<file path="config.mk">
export PLATFORM = asap7
export DESIGN_NAME = load_store_unit_flat
export DESIGN_NICKNAME = d
export VERILOG_FILES = /design/src/rtl/load_store_unit_if.sv /design/src/rtl/load_store_unit.sv /design/src/flat_wrapper.sv
export SDC_FILE = /design/constraint.sdc
export NUM_CORES = 1
export LEC_CHECK = 0
export BUFFER_PORTS_ARGS = -buffer_cell BUFx2_ASAP7_75t_R
export CAP_MARGIN = 10
export CORE_ASPECT_RATIO = 2
export CORE_UTILIZATION = 34
export CORNER = TC
export CTS_CLUSTER_DIAMETER = 25
export DETAILED_ROUTE_END_ITERATION = 12
export GPL_TIMING_DRIVEN = 1
export PLACE_DENSITY_LB_ADDON = 0.1
export SETUP_SLACK_MARGIN = 5.0
export SLEW_MARGIN = 20
export SYNTH_ARGS = -nofsm -noshare
export SYNTH_HDL_FRONTEND = slang
export SYNTH_SLANG_ARGS = --single-unit
</file>
<file path="constraint.sdc">
# times in ps, capacitances in fF
create_clock -name clock -period 430 [get_ports clock]
set_clock_uncertainty 10 [all_clocks]
set_input_delay 21.5 -clock clock [delete_from_list [all_inputs] [get_ports clock]]
set_output_delay 21.5 -clock clock [all_outputs]
set_load 2 [all_outputs]
</file>
<file path="src/rtl/load_store_unit_if.sv">
// Core-side request/response bundle between the RV32I memory stage and the LSU.
//   req/isStore/funct3/addr/storeData : request from the core (master)
//   ready/done/fault/loadData         : handshake and result back to the core (slave)
interface load_store_unit_if #(
    parameter int unsigned dataW       = 32,
    parameter int unsigned RAMAddrSize = 32
);
    logic                   req;
    logic                   isStore;
    logic [2:0]             funct3;
    logic [RAMAddrSize-1:0] addr;
    logic [dataW-1:0]       storeData;
    logic                   ready;
    logic                   done;
    logic                   fault;
    logic [dataW-1:0]       loadData;

    modport master (
        output req, isStore, funct3, addr, storeData,
        input  ready, done, fault, loadData
    );

    modport slave (
        input  req, isStore, funct3, addr, storeData,
        output ready, done, fault, loadData
    );
endinterface

</file>
<file path="src/rtl/load_store_unit.sv">
// Load/store unit between the core memory stage and a word-organised, zero-delay RAM.
// Word-aligned RAM accesses, sign/zero extension of sub-word loads, and
// read-modify-write for SB/SH since the RAM only writes whole words.
// Ports:
//   clock, reset      : rising-edge clock, asynchronous active-high reset
//   core (slave)      : request/response bundle (ready, done, fault, loadData out)
//   RAMAddr           : word-aligned address to the RAM
//   RAMDataOut        : write data to the RAM
//   RAMWriteControl   : RAM write enable, decoded from state only
//   RAMOut            : combinational RAM read data
module load_store_unit #(
    parameter int unsigned dataW       = 32,
    parameter int unsigned RAMAddrSize = 32
) (
    input  logic                   clock,
    input  logic                   reset,
    load_store_unit_if.slave       core,
    output logic [RAMAddrSize-1:0] RAMAddr,
    output logic [dataW-1:0]       RAMDataOut,
    output logic                   RAMWriteControl,
    input  logic [dataW-1:0]       RAMOut
);
    localparam int unsigned ByteW = 8;
    localparam int unsigned HalfW = 16;

    typedef enum logic [1:0] {
        IDLE   = 2'd0,
        ACCESS = 2'd1,
        WRITE  = 2'd2
    } state_t;

    state_t state, next_state;

    logic                   is_store_q;
    logic [2:0]             funct3_q;
    logic [RAMAddrSize-1:0] addr_q;
    logic [dataW-1:0]       store_data_q;
    logic [dataW-1:0]       merged_q;
    logic [dataW-1:0]       load_data_q;
    logic                   done_q;
    logic                   fault_q;

    logic                   accept;
    logic                   legal;
    logic                   is_sub_word;
    logic                   done_d;
    logic                   fault_d;
    logic [RAMAddrSize-1:0] word_addr;
    logic [4:0]             byte_shift;
    logic [4:0]             half_shift;
    logic [ByteW-1:0]       lane_b;
    logic [HalfW-1:0]       lane_h;
    logic [dataW-1:0]       load_ext;
    logic [dataW-1:0]       merged;

    assign accept      = (state == IDLE) && core.req;
    assign is_sub_word = (funct3_q[1:0] != 2'b10);
    assign word_addr   = {addr_q[RAMAddrSize-1:2], 2'b00};

    // Width code / alignment legality of the incoming request.
    always_comb begin
        legal = 1'b0;
        case (core.funct3)
            3'b000:  legal = 1'b1;
            3'b001:  legal = ~core.addr[0];
            3'b010:  legal = (core.addr[1:0] == 2'b00);
            3'b100:  legal = ~core.isStore;
            3'b101:  legal = ~core.isStore & ~core.addr[0];
            default: legal = 1'b0;
        endcase
    end

    // State register.
    always_ff @(posedge clock or posedge reset) begin
        if (reset) begin
            state <= IDLE;
        end else begin
            state <= next_state;
        end
    end

    // Next-state logic; only SB/SH need the extra WRITE cycle.
    always_comb begin
        next_state = state;
        case (state)
            IDLE:    if (accept && legal) next_state = ACCESS;
            ACCESS:  next_state = (is_store_q && is_sub_word) ? WRITE : IDLE;
            WRITE:   next_state = IDLE;
            default: next_state = IDLE;
        endcase
    end

    // Output decode: RAM controls, lane extraction/merge, next done/fault.
    always_comb begin
        RAMAddr         = '0;
        RAMDataOut      = '0;
        RAMWriteControl = 1'b0;
        done_d          = 1'b0;
        fault_d         = 1'b0;

        byte_shift = {addr_q[1:0], 3'b000};
        half_shift = {addr_q[1], 4'b0000};
        lane_b     = RAMOut[byte_shift +: ByteW];
        lane_h     = RAMOut[half_shift +: HalfW];

        case (funct3_q)
            3'b000:  load_ext = {{(dataW-ByteW){lane_b[ByteW-1]}}, lane_b};
            3'b001:  load_ext = {{(dataW-HalfW){lane_h[HalfW-1]}}, lane_h};
            3'b100:  load_ext = {{(dataW-ByteW){1'b0}}, lane_b};
            3'b101:  load_ext = {{(dataW-HalfW){1'b0}}, lane_h};
            default: load_ext = RAMOut;
        endcase

        // funct3[0] distinguishes SH (halfword lane) from SB (byte lane).
        merged = RAMOut;
        if (funct3_q[0]) begin
            merged[half_shift +: HalfW] = store_data_q[HalfW-1:0];
        end else begin
            merged[byte_shift +: ByteW] = store_data_q[ByteW-1:0];
        end

        case (state)
            IDLE: begin
                done_d  = accept && !legal;
                fault_d = accept && !legal;
            end
            ACCESS: begin
                RAMAddr = word_addr;
                if (is_store_q && !is_sub_word) begin
                    RAMWriteControl = 1'b1;
                    RAMDataOut      = store_data_q;
                end
                done_d = !(is_store_q && is_sub_word);
            end
            WRITE: begin
                RAMAddr         = word_addr;
                RAMWriteControl = 1'b1;
                RAMDataOut      = merged_q;
                done_d          = 1'b1;
            end
            default: ;
        endcase
    end

    // Request capture, load result, RMW merge word and completion flags.
    always_ff @(posedge clock or posedge reset) begin
        if (reset) begin
            is_store_q   <= 1'b0;
            funct3_q     <= '0;
            addr_q       <= '0;
            store_data_q <= '0;
            merged_q     <= '0;
            load_data_q  <= '0;
            done_q       <= 1'b0;
            fault_q      <= 1'b0;
        end else begin
            done_q  <= done_d;
            fault_q <= fault_d;
            if (accept) begin
                is_store_q   <= core.isStore;
                funct3_q     <= core.funct3;
                addr_q       <= core.addr;
                store_data_q <= core.storeData;
            end
            if (state == ACCESS) begin
                if (!is_store_q) begin
                    load_data_q <= load_ext;
                end
                merged_q <= merged;
            end
        end
    end

    assign core.ready    = (state == IDLE);
    assign core.done     = done_q;
    assign core.fault    = fault_q;
    assign core.loadData = load_data_q;
endmodule

</file>
<file path="src/flat_wrapper.sv">
// flat-port wrapper written by rule: the top's interface ports become plain ports
module load_store_unit_flat 
#(
    parameter int unsigned dataW       = 32,
    parameter int unsigned RAMAddrSize = 32
)
  (clock, reset, RAMAddr, RAMDataOut, RAMWriteControl, RAMOut, core_req, core_isStore, core_funct3, core_addr, core_storeData, core_ready, core_done, core_fault, core_loadData);
  load_store_unit_if #(.dataW(dataW), .RAMAddrSize(RAMAddrSize)) core_i ();
  input  logic clock;
  input  logic reset;
  output logic [RAMAddrSize-1:0] RAMAddr;
  output logic [dataW-1:0] RAMDataOut;
  output logic RAMWriteControl;
  input  logic [dataW-1:0] RAMOut;
  input wire logic [$bits(core_i.req)-1:0] core_req;
  input wire logic [$bits(core_i.isStore)-1:0] core_isStore;
  input wire logic [$bits(core_i.funct3)-1:0] core_funct3;
  input wire logic [$bits(core_i.addr)-1:0] core_addr;
  input wire logic [$bits(core_i.storeData)-1:0] core_storeData;
  output wire logic [$bits(core_i.ready)-1:0] core_ready;
  output wire logic [$bits(core_i.done)-1:0] core_done;
  output wire logic [$bits(core_i.fault)-1:0] core_fault;
  output wire logic [$bits(core_i.loadData)-1:0] core_loadData;
  assign core_i.req = core_req;
  assign core_i.isStore = core_isStore;
  assign core_i.funct3 = core_funct3;
  assign core_i.addr = core_addr;
  assign core_i.storeData = core_storeData;
  assign core_ready = core_i.ready;
  assign core_done = core_i.done;
  assign core_fault = core_i.fault;
  assign core_loadData = core_i.loadData;
  load_store_unit #(.dataW(dataW), .RAMAddrSize(RAMAddrSize)) u_core (.clock(clock), .reset(reset), .core(core_i), .RAMAddr(RAMAddr), .RAMDataOut(RAMDataOut), .RAMWriteControl(RAMWriteControl), .RAMOut(RAMOut));
endmodule
</file>
==> results of run 1 <==
-- cells in the final DEF (no fill, tap or decap), types with 3 or more instances in the layout --
cell type,n
DFFASRHQNx1,136
BUFx6f,4
BUFx2,487
AOI22x1,16
INVx3,4
TIEHIx1,136
AND2x2,19
OA211x2,28
AOI21x1,27
BUFx16f,16
OA22x2,7
AO22x1,23
BUFx3,18
AO221x1,15
AND3x1,11
NOR2x1,40
INVx4,4
OR2x2,3
NAND2x1,118
OR3x1,6
OA21x2,85
AO21x1,39
INVx6,3
OAI22x1,32
INVx1,58
-- per-stage QoR --
stage / hold slack, ps / setup slack, ps
after floorplan: 14.7 / 31.4
after global placement: 38.6 / 108
after detailed placement: 38.8 / 106
after CTS: -32.3 / 35.3
after global routing: 0.401 / 17.2
final: 1.99 / 30.3
-- Yosys cell counts, types with 15 or more instances --
cell type,count
BUFx2,48
DFFASRHQNx1,136
INVx1,59
AO22x1,23
OA211x2,28
NAND2x1,118
OAI22x1,32
OA21x2,85
AND2x2,19
AOI22x1,16
AO221x1,15
NOR2x1,40
AO21x1,39
AOI21x1,27
-- registers in the layout, summed over array words and instances (netlist names) --
register and count:
u_core.core.done 1, u_core.funct3_q 3, u_core.addr_q 32, u_core.is_store_q 1, u_core.core.loadData 32, u_core.core.fault 1, u_core.state 2, u_core.merged_q 32
u_core.store_data_q 32
-- path summary, 6_finish.rpt --
path | slack, ps | endpoint | depth (start not counted) | start
setup / recovery | 30 | RAMDataOut[29] | 7 | u_core.state[0]$_DFFE_PP0P_
hold / removal | 2 | u_core.merged_q[7]$_DFFE_PP0P_ | 5 | RAMOut[7]
setup reg to reg | 95 | u_core.addr_q[23]$_DFFE_PP0P_ | 5 | u_core.state[1]$_DFFE_PP0P_
hold reg to reg | 47 | u_core.core.loadData[25]$_DFFE_PP0P_ | 1 | u_core.core.loadData[25]$_DFFE_PP0P_
max in group asynchronous | 264 | u_core.merged_q[27]$_DFFE_PP0P_ | 6 | reset
min in group asynchronous | 14 | u_core.addr_q[21]$_DFFE_PP0P_ | 5 | reset
-- layer usage --
layer	global-route usage	share of wire	up-vias
M1	-	-	3597
M2	0.205	0.36	5246
M3	0.222	0.53	481
M4	0.0378	0.085	67
M5	0.0209	0.021	0
M6	0	0	0
M7	0	0	-
-- layout make-up --
class	instances	area, um2	share of cell area
Multi-Input combinational cell	476	49.8	0.311
Clock inverter	12	1.33	0.00828
Tap cell	186	5.42	0.0338
Inverter	61	2.74	0.0171
Tie cell	138	6.04	0.0377
Clock buffer	20	5.76	0.0359
Timing Repair Buffer	508	37.6	0.235
Sequential cell	136	51.6	0.322
-- what timing repair did --
action,CTS,global route
hold buffers,251,35
setup endpoints to repair,0,0
setup buffers,0,0
hold endpoints to repair,201,37
-- cell families (layout without fill, tap and decap cells) --
| group | after synthesis | count (layout) | synth area share |
|---|---|---|---|
| AOI/OAI and AO/OA | 274 | 274 | 0.294 |
| buffers and inverters | 120 | 601 | 0.0694 |
| DFF | 136 | 136 | 0.473 |
| other | 2 | 138 | 0.000802 |
| and+or+nand+nor | 202 | 202 | 0.163 |
-- report_power, final --
group | switching, W | internal (W) | leakage (nW)
combinational | 0.000249 | 0.000260 | 82.2
sequential | 0.0000961 | 0.000492 | 25.2
clock | 0.000186 | 0.000296 | 10.4
total | 0.000531 | 0.00105 | 118
-- worst min-delay path, stage by stage --
cell and delay, ps:
BUFx2 15, BUFx2 22, NAND2x1 13, OA211x2 24, AOI21x1 8
==> impl_metrics.toml, run 1 <==
[outcome]
status = "finished clean"

[die]
die_w_um = 14.7
fp.coreArea_um2 = 317
die_height_um = 27.3
start_util = 0.344
die_area_um2 = 401
io-pin-count = 203
rows = 93

[clock_tree]
cts_repair_resize_count = 0
clkTransAtPathRegs_ps = 12
cts-htree-levels = 4
cts_tree = "done"
cts.sinks = 136
cts_max_path_buffers = 2
clockRootBuffer = "BUFx8"
clk_latency_ps = 80
numCtsBuffers = 17

[setup_path]
cp_slowest_stage_delay_ps = 60
crit_slowest_cell = "DFFASRHQNx1"
path_class = "reg -> out"
crit_chain = "INVx1 -> AND2x2 -> AND3x1 -> NAND2x1 -> BUFx3 -> OAI22x1 -> BUFx2"
critPathMaxFanout = 23
cp.required_ps = 399
critical-path-top-delay-family = "buffers and inverters"
crit_buf_inv = 3
start_kind = "flop"
end_kind = "output port"
arrival_ps = 368

[final_layout]
fin_area_um2 = 160
layout-drive-gt1-share = 0.509
syn_to_final_growth_pct = 47.0
diodes = 0
stdcell_count = 1537
num-nets-final = 1441
fin_util = 0.505
n_fill_cell = 1716

[timing]
tns_ps = 0
period_needed_ps = 400
min_period_over_period = 0.929
setup_viol = 0
rsz0062_at_grt = "no"
worst_pin_slew_ps = 222
fmax_mhz = 2500
hold_viol_final = 0
slew_headroom = 0.305
maxSlewViolCount = 0

[grt]
grt_max_degree = 73
grt_pass1_wl_um = 4880
grt_pass1_vias = 8757
grtUsageTotal = 0.100
grt.overflow.total = 0

[synth]
synthArstFlopShare = 1.00
yosysUniqueCellTypes = 29
yosysWarningCount = 1
syn_area_per_cell_um2 = 0.149
synth.top_cells.by_area = "DFFASRHQNx1 47%, NAND2x1 9.5%, OA21x2 8.0%"
yosysSeqAreaShare = 0.473
synth_top_area_cell = "DFFASRHQNx1"
synth-main-ff-cell = "DFFASRHQNx1"
ys_ff_latch = 136
synth.top_cell.area_share = 0.473
synthCells = 734
syn-cell-area_um2 = 109

[drt]
post_drt_via_cell_ratio = 6.11
wl_m2_um = 1190
vias = 9391
routed_wl_um = 3310
route.m4.wl_um = 280
wl_m3_um = 1760
wl_per_cell_um = 2.15
drt_iter0_markers = 214
dr.pass1.iters = 4
drcViolationCount = 0
ant_nets = 0

[pwr]
p_per_area_nw_per_um2 = 9860
total_power_w = 0.00158
p_leak_nw = 118
ir_drop_v = 0.00371

[placed_design]
hpwlAfterDp_um = 2380
gp_congestion = 0.583
dpl.cell_count = 1219
dpl_cell_area_um2 = 132
numPortBuffers = 200

[worst_hold_path]
hold_class = "in -> reg"

[run]
drv_cap = 0
(Power assumes the default switching activity.)
==> run 2, diff against run 1 <==
- RECOVER_POWER: not set -> 50
==> run 2 against run 1 <==
  * The run now ends with max-capacitance violations, max-slew violations unresolved
  * Largest power group unchanged
  * Critical path depth decreased by 1
  * Clock power about the same
  * Final area decreased by 0.11%
  * Via count increased by 0.40%
  * Largest cell class unchanged
  * Cell count unchanged
  * Global-route usage unchanged
  * Combinational power about the same
  * Clock-buffer cell count unchanged
==> impl_metrics.toml, run 2 (synthesis gave the netlist of run 1 again) <==
[setup_path]
reg2reg_slack_ps = 46
crit_cells = 6
timing.rr.start = "u_core.state[1]$_DFFE_PP0P_"
path_class = "reg -> out"
arrival_ps = 373
setup.worst_path.start = "u_core.state[0]$_DFFE_PP0P_"
cp.required_ps = 399
critical-path-top-delay-family = "buffers and inverters"
end_kind = "output port"
cp_slowest_stage_delay_ps = 88
rr_endpoint = "u_core.store_data_q[29]$_DFFE_PP0P_"
crit_chain = "INVx1 -> OR2x2 -> BUFx2 -> INVx1 -> AO21x1 -> BUFx2"
start_kind = "flop"
critPathMaxFanout = 33
crit_buf_inv = 4
crit_slowest_cell = "BUFx2"
reg2reg_depth = 5
endpoint = "RAMWriteControl"

[grt]
grt_pass1_vias = 8757
grt_pass1_wl_um = 4880
grtUsageTotal = 0.100
grt_max_degree = 73
grt.overflow.total = 0

[timing]
fmax_mhz = 2470
fin_hold_ws_ps = 1.70
period_needed_ps = 405
setup_viol = 0
slew_headroom = -1.03
hold_viol_final = 0
worst_pin_slew_ps = 651
tns_ps = 0
fin_ws_ps = 25.4
maxSlewViolCount = 69
rsz0062_at_grt = "no"
min_period_over_period = 0.941

[placed_design]
hpwlAfterDp_um = 2380
gp_congestion = 0.583
numPortBuffers = 200
dpl_cell_area_um2 = 132
place_ws_ps = 106

[clock_tree]
cts.sinks = 136
cts_tree = "done"
clkTransAtPathRegs_ps = 12
postCtsSetupBuffers = 0
numCtsBuffers = 17
clockRootBuffer = "BUFx8"
cts-htree-levels = 4
clk_latency_ps = 80
cts_max_path_buffers = 2

[drt]
ant_nets = 0
vias = 9429
dr.pass1.iters = 4
wl_per_cell_um = 2.15
drt_iter0_markers = 206
post_drt_via_cell_ratio = 6.13
routed_wl_um = 3310
drcViolationCount = 0

[pwr]
power.switching_w = 0.000530
p_per_area_nw_per_um2 = 9870
clock_power_share = 0.305
power.share.sequential = 0.373
total_power_w = 0.00158
p_leak_nw = 117
power_frac_comb = 0.322
swShare = 0.336
ir_drop_v = 0.00373
internal_power_w = 0.00105

[die]
die_w_um = 14.7
start_util = 0.344
die_height_um = 27.3
die_area_um2 = 401
fp.coreArea_um2 = 317
io-pin-count = 203
rows = 93

[final_layout]
fin_area_um2 = 160
final_common_cell = "BUFx2"
final_cell_mix = "492 x BUFx2, 136 x DFFASRHQNx1, 136 x TIEHIx1"
layout-drive-gt1-share = 0.508
n_fill_cell = 1716
num-nets-final = 1441
diodes = 0
syn_to_final_growth_pct = 46.8

[outcome]
status = "finished with violations"
violations = "max-capacitance violations, max-slew violations"

[run]
drv_cap = 1

[worst_hold_path]
hold_class = "in -> reg"
run 2: cell count changes in the layout (fill, tap and decap cells not counted):
cell / before / now
BUFx2: 487 / 492
BUFx6f: 4 / 3
BUFx3: 18 / 14
INVx4: 4 / 3
INVx1: 58 / 59
run 2: timing repair:
action	in CTS	in global routing
endpoints found under the hold margin	201	37
gates resized for setup	0	0
setup endpoints to repair	0	0
hold buffers	251	35
run 2: worst min-delay path by stage:
| stage | from | depth (start not counted) | to |
|---|---|---|---|
| after floorplan | core_req | 1 | u_core.core.fault$_DFF_PP0_ |
| after global placement | core_addr[29] | 2 | u_core.addr_q[29]$_DFFE_PP0P_ |
| after detailed placement | core_addr[20] | 2 | u_core.addr_q[20]$_DFFE_PP0P_ |
| after CTS | RAMOut[29] | 3 | u_core.core.loadData[29]$_DFFE_PP0P_ |
| after global routing | RAMOut[7] | 5 | u_core.merged_q[7]$_DFFE_PP0P_ |
| final | RAMOut[7] | 5 | u_core.merged_q[7]$_DFFE_PP0P_ |
run 2: power by group through the flow:
stage | logic, W | registers (W) | clock network (W)
global placement | 0.000441 | 0.000597 | 0
global route | 0.000536 | 0.000596 | 0.000500
CTS | 0.000505 | 0.000589 | 0.000489
finish | 0.000509 | 0.000589 | 0.000482
detailed placement | 0.000443 | 0.000596 | 0
floorplan | 0.000336 | 0.000574 | 0
run 2: metal layers:
layer  wire length [um]  vias up  global-route usage
M5                   70        0              0.0209
M2                 1200     5286               0.205
M6                    0        0                   0
M4                  274       66              0.0378
M1                    -     3597                   -
M3                 1770      480               0.222
M7                    0        -                   0
run 2: tightest hold or removal path, cell delays in order:
cell,delay [ps]
BUFx2,15
BUFx2,22
NAND2x1,13
OA211x2,24
AOI21x1,8
run 2: stage by stage:
step           utilization  std cells
2_1_floorplan            -        870
3_3_place_gp         0.417       1219
3_5_place_dp         0.417       1219
4_1_cts              0.497       1502
5_1_grt              0.505       1537
6_report             0.505       1537
run 2: area by class of cell:
class,count,area (um2),area share
Tap cell,186,5.42,0.0339
Multi-Input combinational cell,476,49.8,0.311
Tie cell,138,6.04,0.0377
Inverter,61,2.70,0.0168
Clock inverter,12,1.33,0.00829
Timing Repair Buffer,508,37.5,0.234
Sequential cell,136,51.6,0.322
Clock buffer,20,5.76,0.0360
==> run 3, diff against run 2 <==
- BUFFER_PORTS_ARGS: -buffer_cell BUFx2_ASAP7_75t_R -> -buffer_cell BUFx3_ASAP7_75t_R
- SETUP_SLACK_MARGIN: 5.0 -> 30.0
==> run 3 against run 2 <==
  * Cell count rose by 0.39%
  * Clock power rose by 5.0%
  * Global-route usage barely moved
  * The flow now finishes without violations
  * Clock-buffer cell count is 4 higher
  * Fmax rose by 2.0%
  * Utilization grew 0.95 points
  * Total power increased by 2.1%
  * Largest power group unchanged
  * Worst setup slack improved by 7.9 ps
==> impl_metrics.toml, run 3 (synthesis gave the netlist of run 1 again) <==
[final_layout]
syn_to_final_growth_pct = 49.6
final_cell_mix = "336 x BUFx2, 175 x BUFx3, 136 x DFFASRHQNx1, 136 x TIEHIx1, 117 x NAND2x1"
final_common_cell = "BUFx2"
diodes = 0
num-nets-final = 1447
layout-drive-gt1-share = 0.510

[timing]
period_needed_ps = 397
fmax_mhz = 2520
tns_ps = 0
slew_headroom = 0.113
hold_viol_final = 0
setup_viol = 0
rsz0062_at_grt = "no"
min_period_over_period = 0.922
maxSlewViolCount = 0
worst_pin_slew_ps = 284

[pwr]
ir_drop_v = 0.00374
total_power_w = 0.00161
swShare = 0.324
power.switching_w = 0.000523
p_leak_nw = 126
clock_power_share = 0.313
internal_power_w = 0.00109
power.share.sequential = 0.363
power_frac_comb = 0.323
p_per_area_nw_per_um2 = 9890

[drt]
wl_per_cell_um = 2.13
routed_wl_um = 3290
post_drt_via_cell_ratio = 6.14
dr.pass1.iters = 4
drt_iter0_markers = 177
ant_nets = 0
vias = 9469
drcViolationCount = 0

[clock_tree]
clkTransAtPathRegs_ps = 12
clk_latency_ps = 79
cts_max_path_buffers = 2
numCtsBuffers = 17
cts.sinks = 136
cts_tree = "done"
clockRootBuffer = "BUFx8"
cts-htree-levels = 4

[setup_path]
path_class = "reg -> out"
critPathMaxFanout = 33
end_kind = "output port"
cp.required_ps = 399
start_kind = "flop"
arrival_ps = 365

[grt]
grt_pass1_vias = 9061
grt.overflow.total = 0
grt_pass1_wl_um = 4930
grtUsageTotal = 0.100
grt_max_degree = 71

[worst_hold_path]
hold_class = "in -> reg"

[die]
die_height_um = 27.3
rows = 93
die_area_um2 = 401
die_w_um = 14.7
fp.coreArea_um2 = 317
io-pin-count = 203
start_util = 0.344

[placed_design]
hpwlAfterDp_um = 2350
numPortBuffers = 200
gp_congestion = 0.566

[run]
drv_cap = 0

[outcome]
status = "finished clean"
[run 3: what timing repair did]
action / in CTS / in global routing
hold endpoints to repair: 186 / 40
endpoints found under the setup margin: 2 / 27
hold buffers: 252 / 42
setup buffers: 0 / 0
gates cloned: 0 / 0
gates resized for setup: 1 / 1
[run 3: routing by layer]
metal	track usage	wire length, um	share of wire
M4	0.0386	297	0.090
M3	0.219	1730	0.53
M6	0	0	0
M2	0.201	1160	0.35
M5	0.0298	102	0.031
M7	0	0	0
[run 3: power groups by stage]
stage          sequential, W  clock (W)  combinational [W]
2_1_floorplan       0.000574          0           0.000336
3_3_place_gp        0.000593          0           0.000470
3_5_place_dp        0.000593          0           0.000473
4_1_cts             0.000587   0.000512           0.000534
5_1_grt             0.000594   0.000526           0.000549
6_report            0.000586   0.000506           0.000521
[run 3: worst paths after layout]
check	from	endpoint	slack (ps)	cells past startpoint
max	u_core.state[0]$_DFFE_PP0P_	RAMDataOut[31]	33	5
min	RAMOut[12]	u_core.merged_q[12]$_DFFE_PP0P_	4	5
max reg2reg	u_core.state[1]$_DFFE_PP0P_	u_core.store_data_q[25]$_DFFE_PP0P_	36	5
min reg2reg	u_core.core.loadData[25]$_DFFE_PP0P_	u_core.core.loadData[25]$_DFFE_PP0P_	47	1
max in group asynchronous	reset	u_core.merged_q[6]$_DFFE_PP0P_	156	7
min in group asynchronous	reset	u_core.core.loadData[10]$_DFFE_PP0P_	48	6
[run 3: critical path: stages (launching register included)]
cell	delay, ps
DFFASRHQNx1	59
INVx1	24
OR2x2	26
BUFx2	81
OAI22x1	33
BUFx3	30
[run 3: metrics by stage]
step / cell area, um2 / cells / util / hold WS (ps) / setup slack [ps]
5_1_grt: 163 / 1543 / 0.514 / 0.440 / 20.5
3_3_place_gp: 135 / 1217 / 0.426 / 34.6 / 95.2
2_1_floorplan: 115 / 870 / - / 14.7 / 31.4
4_1_cts: 161 / 1501 / 0.507 / -38.1 / 31.1
6_report: 163 / 1543 / 0.514 / 3.73 / 33.3
3_5_place_dp: 135 / 1217 / 0.426 / 34.9 / 92.1
[run 3: layout make-up]
type	count	area (um2)
Clock buffer	24	6.55
Clock inverter	8	0.685
Fill cell	1772	154
Inverter	61	2.68
Multi-Input combinational cell	476	49.9
Sequential cell	136	51.6
Tap cell	186	5.42
Tie cell	138	6.04
Timing Repair Buffer	514	40.3
